**src/rtl/pipe_ctrl_if.sv**
```systemverilog
// Hazard-controller bundle: id/exe hazard inputs and divider handshake from the pipeline,
// per-stage stall/flush controls and divider start/abort back to it.
`ifndef RADDR_WIDTH
`define RADDR_WIDTH 5
`endif

interface pipe_ctrl_if #(
    parameter int CNT_WIDTH = 32
);
    logic                    id_reg1_re_i;
    logic [`RADDR_WIDTH-1:0] id_reg1_raddr_i;
    logic                    id_reg2_re_i;
    logic [`RADDR_WIDTH-1:0] id_reg2_raddr_i;
    logic                    exe_is_load_i;
    logic                    exe_reg_we_i;
    logic [`RADDR_WIDTH-1:0] exe_reg_waddr_i;
    logic                    exe_jump_i;
    logic                    div_req_i;
    logic                    div_done_i;

    logic [4:0]              stall_o;
    logic                    flush_if_id_o;
    logic                    flush_id_exe_o;
    logic                    div_start_o;
    logic                    div_abort_o;
    logic [CNT_WIDTH-1:0]    stall_cnt_o;

    // Pipeline side: presents hazard/divider status, obeys the controls.
    modport master (
        output id_reg1_re_i, id_reg1_raddr_i, id_reg2_re_i, id_reg2_raddr_i,
        output exe_is_load_i, exe_reg_we_i, exe_reg_waddr_i, exe_jump_i,
        output div_req_i, div_done_i,
        input  stall_o, flush_if_id_o, flush_id_exe_o, div_start_o, div_abort_o, stall_cnt_o
    );

    modport slave (
        input  id_reg1_re_i, id_reg1_raddr_i, id_reg2_re_i, id_reg2_raddr_i,
        input  exe_is_load_i, exe_reg_we_i, exe_reg_waddr_i, exe_jump_i,
        input  div_req_i, div_done_i,
        output stall_o, flush_if_id_o, flush_id_exe_o, div_start_o, div_abort_o, stall_cnt_o
    );
endinterface

```
**src/rtl/pipe_ctrl.sv**
```systemverilog
// Stall/flush controller for load-use, multi-cycle divide and exe-resolved jumps; controls are
// combinational (0 cycles), only the stall counter is registered. Optional divider timeout: DIV_TIMEOUT_EN.
module pipe_ctrl #(
    parameter int DIV_TIMEOUT = 64,
    parameter int CNT_WIDTH   = 32
) (
    input  logic        clk_i,
    input  logic        rst_i,
    pipe_ctrl_if.slave  ctl
);

    typedef enum logic [1:0] {
        IDLE = 2'd0,
        BUSY = 2'd1,
        DONE = 2'd2
    } div_state_e;

    div_state_e           state;
    div_state_e           state_nxt;
    logic                 rs1_hit;
    logic                 rs2_hit;
    logic                 lu;
    logic                 div_stall;
    logic                 timeout;
    logic                 abort_q;
    logic [4:0]           stall;
    logic                 flush_if_id;
    logic                 flush_id_exe;
    logic                 div_start;
    logic                 div_abort;
    logic [CNT_WIDTH-1:0] stall_cnt;

    if (DIV_TIMEOUT < 1) begin : g_bad_timeout
        $error("pipe_ctrl: DIV_TIMEOUT must be at least 1");
    end

    // x0 never carries a real dependency, so a load targeting it cannot create a hazard.
    assign rs1_hit = ctl.id_reg1_re_i && (ctl.id_reg1_raddr_i == ctl.exe_reg_waddr_i);
    assign rs2_hit = ctl.id_reg2_re_i && (ctl.id_reg2_raddr_i == ctl.exe_reg_waddr_i);
    assign lu      = ctl.exe_is_load_i && ctl.exe_reg_we_i && (|ctl.exe_reg_waddr_i)
                     && (rs1_hit || rs2_hit);

    assign div_stall = ((state == IDLE) && ctl.div_req_i) || (state == BUSY);

`ifdef DIV_TIMEOUT_EN
    localparam int TW = (DIV_TIMEOUT > 1) ? $clog2(DIV_TIMEOUT) : 1;

    logic [TW-1:0] busy_cnt;

    // Counter sits at zero outside BUSY, so the first BUSY cycle always sees 0.
    always_ff @(posedge clk_i) begin
        if (rst_i) begin
            busy_cnt <= '0;
        end else if (state != BUSY) begin
            busy_cnt <= '0;
        end else begin
            busy_cnt <= busy_cnt + 1'b1;
        end
    end

    assign timeout = (state == BUSY) && (busy_cnt == TW'(DIV_TIMEOUT - 1));

    // A done arriving with the timeout is a real result, so it cancels the abort.
    always_ff @(posedge clk_i) begin
        if (rst_i) begin
            abort_q <= 1'b0;
        end else begin
            abort_q <= timeout && !ctl.div_done_i;
        end
    end
`else
    assign timeout = 1'b0;
    assign abort_q = 1'b0;
`endif

    always_ff @(posedge clk_i) begin
        if (rst_i) begin
            state <= IDLE;
        end else begin
            state <= state_nxt;
        end
    end

    always_comb begin
        state_nxt = state;
        unique case (state)
            IDLE:    if (ctl.div_req_i) state_nxt = BUSY;
            BUSY:    if (ctl.div_done_i || timeout) state_nxt = DONE;
            DONE:    state_nxt = IDLE;
            default: state_nxt = IDLE;
        endcase
    end

    // Divider stall outranks a jump (exe is frozen, so the jump is not yet final) and a
    // jump outranks load-use (the dependent instruction is wrong-path anyway).
    always_comb begin
        stall        = 5'b00000;
        flush_if_id  = 1'b0;
        flush_id_exe = 1'b0;
        div_start    = 1'b0;
        div_abort    = 1'b0;
        if (!rst_i) begin
            div_start = (state == IDLE) && ctl.div_req_i;
            div_abort = (state == DONE) && abort_q;
            if (div_stall) begin
                stall = 5'b01111;
            end else if (ctl.exe_jump_i) begin
                flush_if_id  = 1'b1;
                flush_id_exe = 1'b1;
            end else if (lu) begin
                stall        = 5'b00111;
                flush_id_exe = 1'b1;
            end
        end
    end

    always_ff @(posedge clk_i) begin
        if (rst_i) begin
            stall_cnt <= '0;
        end else if (|stall) begin
            stall_cnt <= stall_cnt + 1'b1;
        end
    end

    assign ctl.stall_o        = stall;
    assign ctl.flush_if_id_o  = flush_if_id;
    assign ctl.flush_id_exe_o = flush_id_exe;
    assign ctl.div_start_o    = div_start;
    assign ctl.div_abort_o    = div_abort;
    assign ctl.stall_cnt_o    = stall_cnt;

endmodule

```
**src/flat_wrapper.sv**
```systemverilog
// flat-port wrapper written by rule: the top's interface ports become plain ports
module pipe_ctrl_flat 
#(
    parameter int DIV_TIMEOUT = 64,
    parameter int CNT_WIDTH   = 32
)
  (clk_i, rst_i, ctl_id_reg1_re_i, ctl_id_reg1_raddr_i, ctl_id_reg2_re_i, ctl_id_reg2_raddr_i, ctl_exe_is_load_i, ctl_exe_reg_we_i, ctl_exe_reg_waddr_i, ctl_exe_jump_i, ctl_div_req_i, ctl_div_done_i, ctl_stall_o, ctl_flush_if_id_o, ctl_flush_id_exe_o, ctl_div_start_o, ctl_div_abort_o, ctl_stall_cnt_o);
  pipe_ctrl_if #(.CNT_WIDTH(CNT_WIDTH)) ctl_i ();
  input  logic clk_i;
  input  logic rst_i;
  input wire logic [$bits(ctl_i.id_reg1_re_i)-1:0] ctl_id_reg1_re_i;
  input wire logic [$bits(ctl_i.id_reg1_raddr_i)-1:0] ctl_id_reg1_raddr_i;
  input wire logic [$bits(ctl_i.id_reg2_re_i)-1:0] ctl_id_reg2_re_i;
  input wire logic [$bits(ctl_i.id_reg2_raddr_i)-1:0] ctl_id_reg2_raddr_i;
  input wire logic [$bits(ctl_i.exe_is_load_i)-1:0] ctl_exe_is_load_i;
  input wire logic [$bits(ctl_i.exe_reg_we_i)-1:0] ctl_exe_reg_we_i;
  input wire logic [$bits(ctl_i.exe_reg_waddr_i)-1:0] ctl_exe_reg_waddr_i;
  input wire logic [$bits(ctl_i.exe_jump_i)-1:0] ctl_exe_jump_i;
  input wire logic [$bits(ctl_i.div_req_i)-1:0] ctl_div_req_i;
  input wire logic [$bits(ctl_i.div_done_i)-1:0] ctl_div_done_i;
  output wire logic [$bits(ctl_i.stall_o)-1:0] ctl_stall_o;
  output wire logic [$bits(ctl_i.flush_if_id_o)-1:0] ctl_flush_if_id_o;
  output wire logic [$bits(ctl_i.flush_id_exe_o)-1:0] ctl_flush_id_exe_o;
  output wire logic [$bits(ctl_i.div_start_o)-1:0] ctl_div_start_o;
  output wire logic [$bits(ctl_i.div_abort_o)-1:0] ctl_div_abort_o;
  output wire logic [$bits(ctl_i.stall_cnt_o)-1:0] ctl_stall_cnt_o;
  assign ctl_i.id_reg1_re_i = ctl_id_reg1_re_i;
  assign ctl_i.id_reg1_raddr_i = ctl_id_reg1_raddr_i;
  assign ctl_i.id_reg2_re_i = ctl_id_reg2_re_i;
  assign ctl_i.id_reg2_raddr_i = ctl_id_reg2_raddr_i;
  assign ctl_i.exe_is_load_i = ctl_exe_is_load_i;
  assign ctl_i.exe_reg_we_i = ctl_exe_reg_we_i;
  assign ctl_i.exe_reg_waddr_i = ctl_exe_reg_waddr_i;
  assign ctl_i.exe_jump_i = ctl_exe_jump_i;
  assign ctl_i.div_req_i = ctl_div_req_i;
  assign ctl_i.div_done_i = ctl_div_done_i;
  assign ctl_stall_o = ctl_i.stall_o;
  assign ctl_flush_if_id_o = ctl_i.flush_if_id_o;
  assign ctl_flush_id_exe_o = ctl_i.flush_id_exe_o;
  assign ctl_div_start_o = ctl_i.div_start_o;
  assign ctl_div_abort_o = ctl_i.div_abort_o;
  assign ctl_stall_cnt_o = ctl_i.stall_cnt_o;
  pipe_ctrl #(.DIV_TIMEOUT(DIV_TIMEOUT), .CNT_WIDTH(CNT_WIDTH)) u_core (.clk_i(clk_i), .rst_i(rst_i), .ctl(ctl_i));
endmodule
```
**config.mk**
```make
export PLATFORM = ihp-sg13g2
export DESIGN_NAME = pipe_ctrl_flat
export DESIGN_NICKNAME = d
export VERILOG_FILES = /design/src/rtl/pipe_ctrl_if.sv /design/src/rtl/pipe_ctrl.sv /design/src/flat_wrapper.sv
export SDC_FILE = /design/constraint.sdc
export NUM_CORES = 1
export LEC_CHECK = 0
export BUFFER_PORTS_ARGS = -buffer_cell sg13g2_buf_4
export CORE_MARGIN = 20
export CORE_UTILIZATION = 48
export CTS_CLUSTER_DIAMETER = 50
export DETAILED_ROUTE_END_ITERATION = 10
export PLACE_DENSITY = 0.74
export SYNTH_ARGS = -nofsm -noshare
export SYNTH_HDL_FRONTEND = slang
export SYNTH_SLANG_ARGS = --single-unit
```
**constraint.sdc**
```tcl
create_clock -name clk_i -period 1.4 [get_ports clk_i]
set_input_delay 0.07 -clock clk_i [delete_from_list [all_inputs] [get_ports clk_i]]
set_output_delay 0.07 -clock clk_i [all_outputs]
set_load 0.01 [all_outputs]
```
---- Word-level counts from Yosys, hierarchy flattened ----
Index checks and enable logic that the tools add are counted.
operators by class
  add/sub/neg operators ................... 1
  eq/ne operators ......................... 5
  multiplexer cells ....................... 15
  reduce and logical (&&, ||, !) cells .... 12
operators by type and width
  operator                                       number
  adder 32 x 1 -> 32 bit, second input constant  1
  2-to-1 mux 5 bit                               3
  == test 5 bit                                  2
  OR reduction 5 bit                             2
  2-to-1 mux 1 bit                               8
  logical AND 1 bit                              6
  2-to-1 mux 2 bit                               2
  inequality test 2 bit, second input constant   2
  one-hot mux 2 bit (2 select lines)             1
  2-to-1 mux 3 bit                               1
  == test 2 x 1 -> 1 bit, second input constant  1
  logical NOT 2 bit                              1
  logical OR 1 bit                               2
  AND reduction 2 bit                            1
word-level totals
  flip-flop bits (word level) ............. 34
  input port bits ......................... 24
  output and inout bits ................... 41
  logic and storage cells ................. 35

---- Longest topological paths before layout ----
Gate-level depths: netlist of the first run.
  word-level depth ........................ 9
  mapped depth ............................ 9
  mapped depth without buffers ............ 7

---- Worst setup path before layout of the first run ----
OpenSTA, ideal clock, no wires.
  path type ............................... register to register
  start point ............................. register u_core.stall_cnt[2] (netlist: u_core.ctl.stall_cnt_o[2])
  end point ............................... register u_core.stall_cnt[28] (netlist: u_core.ctl.stall_cnt_o[28])
  setup time .............................. 0.118 ns
  data arrival time ....................... 1.224 ns
  path slack .............................. 0.058 ns
  cell stages (with the launch flop) ...... 8
  buffers on the path ..................... 1
  clock period less this slack ............ 1.342 ns
  cells stage by stage .................... dfrbpq_1 -> nand4_1 -> nor4_2 -> nand3b_1 -> o21ai_1 -> buf_4 -> nand4_1 -> mux2_1
on the way
  word-level cells in the longest chain between the ends .. 1
ends and longest elaborated chain
  what                    line              source
  start, declared         pipe_ctrl.sv:31   logic [CNT_WIDTH-1:0] stall_cnt;
  start signal, assigned  pipe_ctrl.sv:121  stall_cnt <= stall_cnt + 1'b1;
  adder 32 x 1 -> 32 bit  pipe_ctrl.sv:121
No other way between the ends.
A chain may end at the register's enable or synchronous reset.

---- Worst setup path after layout of the first run ----
  start point ............................. register u_core.stall_cnt[2] (netlist: u_core.ctl.stall_cnt_o[2])
  end point ............................... register u_core.stall_cnt[21] (netlist: u_core.ctl.stall_cnt_o[21])
Same word-level chain as after synthesis.

==> metrics.txt, run 1 <==
RSZ-0062 raised after global routing true; Netlist Area Pre-Place 3774 sq um; HPWL after DPL 6234 um; CTS tree built; failing checks negative setup slack; total placed cells including tap cells 357; synth top area cells dfrbpq_1 (44%), nand3_1 (6.5%), a21o_1 (6.4%); largest net degree at the start of global routing 9; status finished with violations; first drt pass iteration count 4; vias in the first global route 1,998; max cap viols 0; vias 1,913; Synth cell types 30; Root Buffer buf_4; Fin Clk Skew 0.005396 ns; # Taps 0; Final GP Congestion 0.4861; FMAX 0.7022 GHz; routed len/inst 20.02 um; crit end category flip-flop; initial antenna violation count 0; Leak 161.8 nW; max-fanout violation count 0; Tot Pwr 0.001949 W; min Tclk post-route 1.424 ns; Area Overhead vs Synth 38.27%; Finish-stage setup viols 4; final worst-path cycle share 101.7%; final worst-path setup slack -0.02419 ns; Hold WC Path Type input port to flip-flop; Routed Antenna Nets 0; Relative slew margins 89.77%; antenna cell count 0; clock tree buffer depth 2; grt ovf 0; Initial Util 51.38%; num ports 65; WL final 7527 um; via/cell ratio 5.088; IO Port Bufs 62; fin nets 396; drc violations 0; Worst setup SP type flip-flop; final cell count without fillers 376; Die Ht 128.7 um; clock slew at reported path FFs 0.04 ns; post-synth top area share 44.14%; register area share after synthesis 44.14%; fillcell total 382; TritonCTS Sinks 34; cells after synthesis 241; die width 128.7 um; Seq cells post-synth 34; PwrDens 373.4 nW/um^2; fin. max-slew vios 0; core area 7345 sq um; DR iter-0 viols 79; CP arrival 1.53 ns; proportion of layout cells with a drive suffix above 1 21.54%; first-pass GRT wire length 12,330 um; # rows 22; Worst-Margin Slew 0.2564 ns; overall routing resource usage 6.758%; Worst Path Required 1.51 ns; Synth area leader dfrbpq_1; final number of hold-violating endpoints 0; Setup CP Type flip-flop to flip-flop; synthesis warning total 1; worst-skew pair later-pin latency 0.22 ns; syn_area_per_cell 15.66 sq um; Max VDD drop 0.005557 V; area of the die 16,560 sq um; total CTS buffers 9; worst-path maximum fanout 4; H-tree level count 3
## area by class of cell
cell class	instances	area, sq um	share of cell area (%)
clock buffers	9	130.6	2.503
clock inverters	6	32.66	0.6259
inverters	24	130.6	2.503
multi-input cells	167	1794	34.39
flip-flops and latches	34	1666	31.92
tie cells	36	261.3	5.007
repair buffers	100	1203	23.05
## registers in the layout, indices dropped and copies added (netlist names)
name                    cells
u_core.state                2
u_core.ctl.stall_cnt_o     32
## timing repair
action	in CTS	in global routing
endpoints found under the hold margin	0	1
endpoints found under the setup margin	9	18
resized for setup	1	1
pin swaps	4	5
setup buffers	1	2
hold buffers	0	1
## worst max-delay path: stages, from the launching register on
cell and delay (ns):
dfrbpq_1 0.19, nand4_1 0.17, nor4_2 0.20, nand3b_1 0.12, o21ai_1 0.17, buf_2 0.15
buf_2 0.09, nand3_1 0.09, mux2_1 0.15
## layer usage
layer | GRT usage, % | wire length, um | vias up
Metal3 | 9.934 | 3142 | 16
Metal4 | 0.1733 | 133 | 0
Metal5 | 0 | 0 | -
Metal1 | - | - | 1078
Metal2 | 17.93 | 4251 | 819
## report_power, final
group          internal [W]  switching (W)  total, W
sequential          0.00132     0.00000416   0.00132
combinational     0.0000754      0.0000669  0.000142
clock              0.000248       0.000234  0.000482
total               0.00164       0.000305   0.00195
## final timing paths
path                                                  end  slack, ns                                    from  cells past startpoint
setup / recovery  u_core.ctl.stall_cnt_o[21]$_SDFFE_PP0P_      -0.02  u_core.ctl.stall_cnt_o[2]$_SDFFE_PP0P_                      8
hold / removal               u_core.state[1]$_SDFFE_PP0P_       0.02                          ctl_div_done_i                      3
setup reg to reg  u_core.ctl.stall_cnt_o[21]$_SDFFE_PP0P_      -0.02  u_core.ctl.stall_cnt_o[2]$_SDFFE_PP0P_                      8
hold reg to reg              u_core.state[1]$_SDFFE_PP0P_       0.29            u_core.state[1]$_SDFFE_PP0P_                      1
## cell families (layout without fill, tap and decap cells)
family / Yosys count / in the layout / share of synthesized area (%)
xor+xnor: 12 / 12 / 4.615
flops: 34 / 34 / 44.14
buf+inv: 38 / 139 / 7.933
other cells: 2 / 36 / 0.3846
simple gates: 101 / 101 / 25.43
mux: 11 / 11 / 5.289
compound gates: 43 / 43 / 12.21
## layout by cell type, fill, tap and decap left out, types with 4 or more instances in the layout
cell type / n
buf_2: 6
nor2b_1: 9
tiehi: 34
xnor2_1: 4
nand3_1: 27
buf_4: 72
xor2_1: 8
a21o_1: 19
buf_1: 30
nand4_1: 8
dfrbpq_1: 34
nor3_1: 5
and2_1: 12
nor2_1: 22
inv_1: 30
and3_1: 4
o21ai_1: 4
a21oi_1: 19
mux2_1: 11
## Yosys cell counts
cell,number
a21o_1,19
a21oi_1,19
a22oi_1,1
and2_1,12
and3_1,4
and4_1,1
buf_1,7
buf_2,2
buf_4,2
buf_8,3
dfrbpq_1,34
inv_1,24
mux2_1,11
nand2_1,3
nand2b_1,2
nand3_1,27
nand3b_1,1
nand4_1,8
nor2_1,22
nor2b_1,9
nor3_1,5
nor4_1,2
nor4_2,3
o21ai_1,4
or3_1,1
or4_1,1
tiehi,1
tielo,1
xnor2_1,4
xor2_1,8
## through the flow
| stage | hold slack (ns) | setup TNS (ns) | cell area (sq um) | worst slack (ns) | util [%] |
|---|---|---|---|---|---|
| floorplan | 0.1691 | 0 | 4021 | 0.05781 | - |
| global placement | 0.2399 | 0 | 5008 | 0.05140 | 68.18 |
| detailed placement | 0.2418 | -0.08828 | 5008 | -0.03087 | 68.18 |
| CTS | 0.002606 | -0.04409 | 5182 | -0.01219 | 70.55 |
| global route | 0.007132 | -2.088 | 5218 | -0.1473 | 71.05 |
| finish | 0.02346 | -0.04634 | 5218 | -0.02419 | 71.05 |
Note: power is estimated with default switching activity, not from simulation.
==> run 2, diff against run 1 <==
ABC_AREA = 1   (was not set)
CORE_UTILIZATION = 47   (was 48)
==> metrics.txt, run 2 <==
status finished with violations; failing checks negative setup slack; instance count on the critical path 11 (+3); antenna cell count 0 (unchanged); die width 125.6 um (-2.4%); H-tree level count 3 (unchanged); synthesis warning total 1 (unchanged); Tot Pwr 0.002000 W (+2.6%); slowest stage delay, CP 0.20 ns (about the same); vias in the first global route 1,990 (-0.40%); final number of hold-violating endpoints 0 (unchanged); Die Ht 125.6 um (-2.4%); vias 2,018 (+5.5%); largest net degree at the start of global routing 9 (unchanged); final core utilization 79.13% (+8.1 points); setup TNS -0.03767 ns (+0.008674 ns); fin nets 441 (+11%); cells after synthesis 254 (+5.4%); CP bufs+invs 4 (+2); register area share after synthesis 48.34% (+4.2 points); via/cell ratio 4.793 (-5.8%); cell types with the highest counts after synthesis inv_1 (41), nand2_1 (39), nor2_1 (36), dfrbpq_1 (34), nor3_1 (19); PwrDens 372.7 nW/um^2 (-0.21%); area of the die 15,780 sq um (-4.7%); max-fanout violation count 0 (unchanged); Finish-stage setup viols 2 (-2); Final GP Congestion 0.5526 (+14%); Routed Antenna Nets 0 (unchanged); CP Capture Point u_core.ctl.stall_cnt_o[26]$_SDFFE_PP0P_; commonest non-fill, non-tap cell in the layout buf_4; Setup crit start u_core.ctl.stall_cnt_o[2]$_SDFFE_PP0P_; first drt pass iteration count 4 (unchanged); final hold slack 0.1975 ns (+0.1740 ns); synth top area cells dfrbpq_1 (48%), nand2_1 (8.2%), nor2_1 (7.6%); clock tree buffer depth 2 (unchanged); grt ovf 0 (unchanged); initial antenna violation count 0 (unchanged); max reg flops 32 (unchanged); num ports 65 (unchanged); Synth area leader dfrbpq_1; first-pass GRT wire length 12,300 um (-0.18%); # rows 21 (-4.5%); Worst-Margin Slew 0.4387 ns (+0.1822 ns); Critical-path top delay cell dfrbpq_2; Post-Place Worst Slack -0.1248 ns (-0.09395 ns); fin. max-slew vios 0 (unchanged); Setup CP Type flip-flop to flip-flop; syn_area_per_cell 13.57 sq um (-13%); FMAX 0.7025 GHz (about the same); # Taps 0 (unchanged); Synth cell types 23 (-23%); CTS tree built; R2R depth 11 (+3); Relative slew margins 82.51% (-7.3 points); RR Endpoint u_core.ctl.stall_cnt_o[26]$_SDFFE_PP0P_; Netlist Area Pre-Place 3446 sq um (-8.7%); min Tclk post-route 1.423 ns (-0.0007004 ns); proportion of layout cells with a drive suffix above 1 29.93% (+8.4 points); most frequent cell after synthesis inv_1; worst-skew pair later-pin latency 0.23 ns (about the same); delay-heaviest family, CP simple AND/OR/NAND/NOR gates; WL final 8059 um (+7.1%); Fin Clk Skew 0.008768 ns (+0.003372 ns); TritonCTS Sinks 34 (unchanged); final worst-path setup slack -0.02349 ns (+0.0007004 ns); R2R Setup Slk -0.02 ns (about the same); drc violations 0 (unchanged); Root Buffer buf_4; Seq cells post-synth 34 (unchanged); HPWL after DPL 6178 um (-0.90%); RSZ-0062 raised after global routing true; Max VDD drop 0.004558 V (-18%); top_reg_cell synth dfrbpq_1; Hold WC Path Type input port to flip-flop; Worst Path Required 1.50 ns (about the same); worst-path maximum fanout 5 (+1); post-synth top area share 48.34% (+4.2 points); total CTS buffers 9 (unchanged); CP arrival 1.53 ns (about the same); Leak 125.5 nW (-22%); overall routing resource usage 7.011% (+0.25 points); core area 6782 sq um (-7.7%); DR iter-0 viols 73 (-7.6%); clock slew at reported path FFs 0.04 ns (about the same); Initial Util 50.80% (-0.58 points); Worst setup SP type flip-flop; crit end category flip-flop; Area Overhead vs Synth 55.77%; most frequent cells in the layout buf_4 (71), buf_1 (53), inv_1 (41); final worst-path cycle share 101.7% (about the same); worst reg2reg startpoint u_core.ctl.stall_cnt_o[2]$_SDFFE_PP0P_; routed len/inst 19.14 um (-4.4%); CP Cell Sequence inv_4 > nor4_2 > inv_1 > nor4_2 > nand4_1 > buf_2 > nor3_2 > buf_2 > nand4_1 > nand2_1 > a21oi_1; max cap viols 0 (unchanged); IO Port Bufs 62 (unchanged)
-- run 2: cell types whose count changed in the layout (fill, tap and decap cells not counted), sizes merged, moves of 11 or more --
cell	delta
nand2	+39
buf	+23
inv	+21
a21o	-19
nand3	-15
nor2	+15
nor3	+15
mux2	-11
-- run 2: final cells by class --
class	count	area (sq um)
flip-flops and latches	34	1673
multi-input cells	166	1606
fillers	301	1415
clock buffers	9	130.6
tie cells	36	261.3
repair buffers	125	1397
clock inverters	6	32.66
inverters	45	266.7
-- run 2: per-layer routing --
metal	vias to the layer above	wire [um]	track usage (%)
Metal1	1116	-	-
Metal2	849	4311	18.30
Metal3	53	3495	10.69
Metal4	0	253	0
Metal5	-	0	0
-- run 2: worst min path at each step --
stage	startpoint	to	cells after the start
6_report	rst_i	u_core.ctl.stall_cnt_o[12]$_SDFFE_PP0P_	3
5_1_grt	rst_i	u_core.ctl.stall_cnt_o[12]$_SDFFE_PP0P_	3
4_1_cts	rst_i	u_core.state[0]$_SDFFE_PP0P_	5
3_5_place_dp	ctl_div_done_i	u_core.state[0]$_SDFFE_PP0P_	2
3_3_place_gp	ctl_div_done_i	u_core.state[1]$_SDFFE_PP0P_	2
2_1_floorplan	ctl_div_done_i	u_core.state[0]$_SDFFE_PP0P_	1
-- run 2: cell families after synthesis --
logic type / count (synthesis) / share of synthesized area, %
simple gates: 138 / 33.81
flops: 34 / 48.34
buf+inv: 52 / 8.794
xor+xnor: 8 / 3.370
compound gates: 20 / 5.266
other cells: 2 / 0.4213
-- run 2: metrics by stage --
| step | area (sq um) | instances |
|---|---|---|
| final | 5367 | 421 |
| after global routing | 5367 | 421 |
| after CTS | 5166 | 411 |
| after detailed placement | 4899 | 389 |
| after global placement | 4899 | 389 |
| after floorplan | 3714 | 288 |
-- run 2: tightest hold or removal path: stages --
cell	delay [ns]
buf_4	0.08
buf_1	0.17
a21oi_1	0.06
-- run 2: what timing repair did --
| item | CTS | global route |
|---|---|---|
| setup endpoints to repair | 11 | 25 |
| setup buffers | 4 | 10 |
| pin swaps | 5 | 11 |
| resized for setup | 9 | 32 |
| endpoints found under the hold margin | 4 | 0 |
| cloned | 0 | 0 |
| hold buffers | 3 | 0 |
-- run 2: power by group --
| group | switching, W | internal [W] | total [W] |
|---|---|---|---|
| sequential | 0.00000262 | 0.00132 | 0.00132 |
| clock | 0.000252 | 0.000248 | 0.000500 |
| combinational | 0.0000858 | 0.0000899 | 0.000176 |
| total | 0.000340 | 0.00166 | 0.00200 |
==> run 3, diff against run 2 <==
CORE_UTILIZATION = 48   (was 47)
PLACE_DENSITY = 0.73   (was 0.74)
SLEW_MARGIN = 10   (was not set)
clock period = 1.6 ns   (was 1.4 ns; I/O delays follow)
==> metrics.txt, run 3 (synthesis gave the netlist of run 2 again) <==
largest net degree at the start of global routing 9 (unchanged); total CTS buffers 9 (unchanged); IO Port Bufs 62 (unchanged); vias 1,770 (-12%); Hold WC Path Type input port to flip-flop; crit end category flip-flop; core area 6706 sq um (-1.1%); # rows 21 (unchanged); final hold slack 0.02534 ns (-0.1721 ns); drc violations 0 (unchanged); FMAX 0.6833 GHz (-2.7%); # Taps 0 (unchanged); Die Ht 124.7 um (-0.71%); worst-skew pair later-pin latency 0.22 ns (about the same); WL final 6985 um (-13%); DR iter-0 viols 68 (-6.8%); setup TNS 0 ns (+0.03767 ns); H-tree level count 3 (unchanged); CP bufs+invs 3 (-1); CTS tree built; slowest stage delay, CP 0.21 ns (about the same); most frequent cells in the layout buf_4 (71), inv_1 (47), nand2_1 (39); Setup CP Type flip-flop to flip-flop; TritonCTS Sinks 34 (unchanged); initial antenna violation count 0 (unchanged); Routed Antenna Nets 0 (unchanged); fin. max-slew vios 0 (unchanged); commonest non-fill, non-tap cell in the layout buf_4; CP arrival 1.58 ns (+0.05 ns); max-fanout violation count 0 (unchanged); Worst setup SP type flip-flop; Fin Clk Skew 0.003672 ns (-0.005097 ns); Critical-path top delay cell dfrbpq_1; Area Overhead vs Synth 40.55%; PwrDens 353.7 nW/um^2 (-5.1%); clock tree buffer depth 2 (unchanged); min Tclk post-route 1.463 ns (+0.03995 ns); die width 124.7 um (-0.71%); wire length on Metal3 3152 um (-9.8%); delay-heaviest family, CP simple AND/OR/NAND/NOR gates; fin nets 393 (-11%); overall routing resource usage 6.498% (-0.51 points); Worst Path Required 1.71 ns (+0.21 ns); DR WL Metal4 51 um (-80%); clock slew at reported path FFs 0.04 ns (about the same); final core utilization 72.21% (-6.9 points); status finished clean; area of the die 15,560 sq um (-1.4%); Worst-Margin Slew 0.4289 ns (-0.009789 ns); max reg flops 32 (unchanged); Max VDD drop 0.002333 V (-49%); Relative slew margins 82.90% (+0.39 points); num ports 65 (unchanged); Finish-stage setup viols 0 (-2); via/cell ratio 4.745 (-1.0%); vias in the first global route 1,854 (-6.8%); Root Buffer buf_4; fillcell total 345 (+15%); CP Cell Sequence inv_1 > nor4_2 > inv_1 > nor4_2 > nand4_1 > buf_2 > nor3_2 > nand3_1 > nor2_1 > nand2_1 > nor2b_1; Final GP Congestion 0.5512 (-0.25%); Leak 144.1 nW (+15%); first drt pass iteration count 4 (unchanged); routed len/inst 18.73 um (-2.2%); DRT Metal2 WL 3781 um (-12%); worst-path maximum fanout 4 (-1); proportion of layout cells with a drive suffix above 1 22.79% (-7.1 points); final worst-path cycle share 91.46% (-10 points); final number of hold-violating endpoints 0 (unchanged); antenna cell count 0 (unchanged); Tot Pwr 0.001713 W (-14%); HPWL after DPL 5761 um (-6.8%); total placed cells including tap cells 355 (-8.7%); first-pass GRT wire length 11,150 um (-9.4%); grt ovf 0 (unchanged); max cap viols 0 (unchanged); Initial Util 51.38% (+0.58 points); final cell count without fillers 373 (-11%)
run 3: changes by cell type in the layout (fill, tap and decap cells not counted), moves of 4 or more:
cell,delta
nor3_2,-7
dfrbpq_2,-4
dfrbpq_1,+4
nand2_2,-9
buf_2,-6
inv_1,+6
buf_1,-40
nand2_1,+9
nor2_1,+4
inv_2,-5
nor2_2,-4
nor3_1,+7
run 3: routing by layer:
metal	up-vias	share of wire [%]	GRT usage (%)
Metal1	1027	-	-
Metal2	731	54	16.01
Metal3	12	45	10.63
Metal4	0	0.73	0
Metal5	-	0	0
run 3: final cells by class:
cell class / count / area, sq um / area share [%]
clock inverter: 6 / 32.66 / 0.6744
multi-input combinational: 166 / 1481 / 30.57
sequential: 34 / 1666 / 34.39
inverter: 45 / 252.2 / 5.208
clock buffer: 9 / 130.6 / 2.698
tie: 36 / 261.3 / 5.395
timing repair buffer: 77 / 1020 / 21.06
run 3: path summary, 6_finish.rpt:
check / startpoint / end / slack [ns] / cells after the start
worst max-delay path: u_core.ctl.stall_cnt_o[3]$_SDFFE_PP0P_ / u_core.ctl.stall_cnt_o[30]$_SDFFE_PP0P_ / 0.14 / 11
worst min-delay path: rst_i / u_core.ctl.stall_cnt_o[11]$_SDFFE_PP0P_ / 0.03 / 2
worst max register to register: u_core.ctl.stall_cnt_o[3]$_SDFFE_PP0P_ / u_core.ctl.stall_cnt_o[30]$_SDFFE_PP0P_ / 0.14 / 11
worst min register to register: u_core.ctl.stall_cnt_o[23]$_SDFFE_PP0P_ / u_core.ctl.stall_cnt_o[23]$_SDFFE_PP0P_ / 0.32 / 2
run 3: power by group:
part	switching, W	total [W]	internal [W]
clock network	0.000203	0.000420	0.000217
logic	0.0000644	0.000133	0.0000686
registers	0.00000318	0.00116	0.00116
run 3: metrics by stage:
stage	cell area (sq um)	setup slack, ns
4_1_cts	4792	0.06161
6_report	4843	0.1366
3_5_place_dp	4629	0.06283
3_3_place_gp	4629	0.08226
2_1_floorplan	3692	0.1815
5_1_grt	4843	-0.002753
run 3: what timing repair did:
| action | in CTS | in global routing |
|---|---|---|
| endpoints found under the hold margin | 0 | 2 |
| resized for setup | 0 | 3 |
| hold buffers | 0 | 1 |
| setup buffers | 0 | 2 |
| setup endpoints to repair | 0 | 15 |
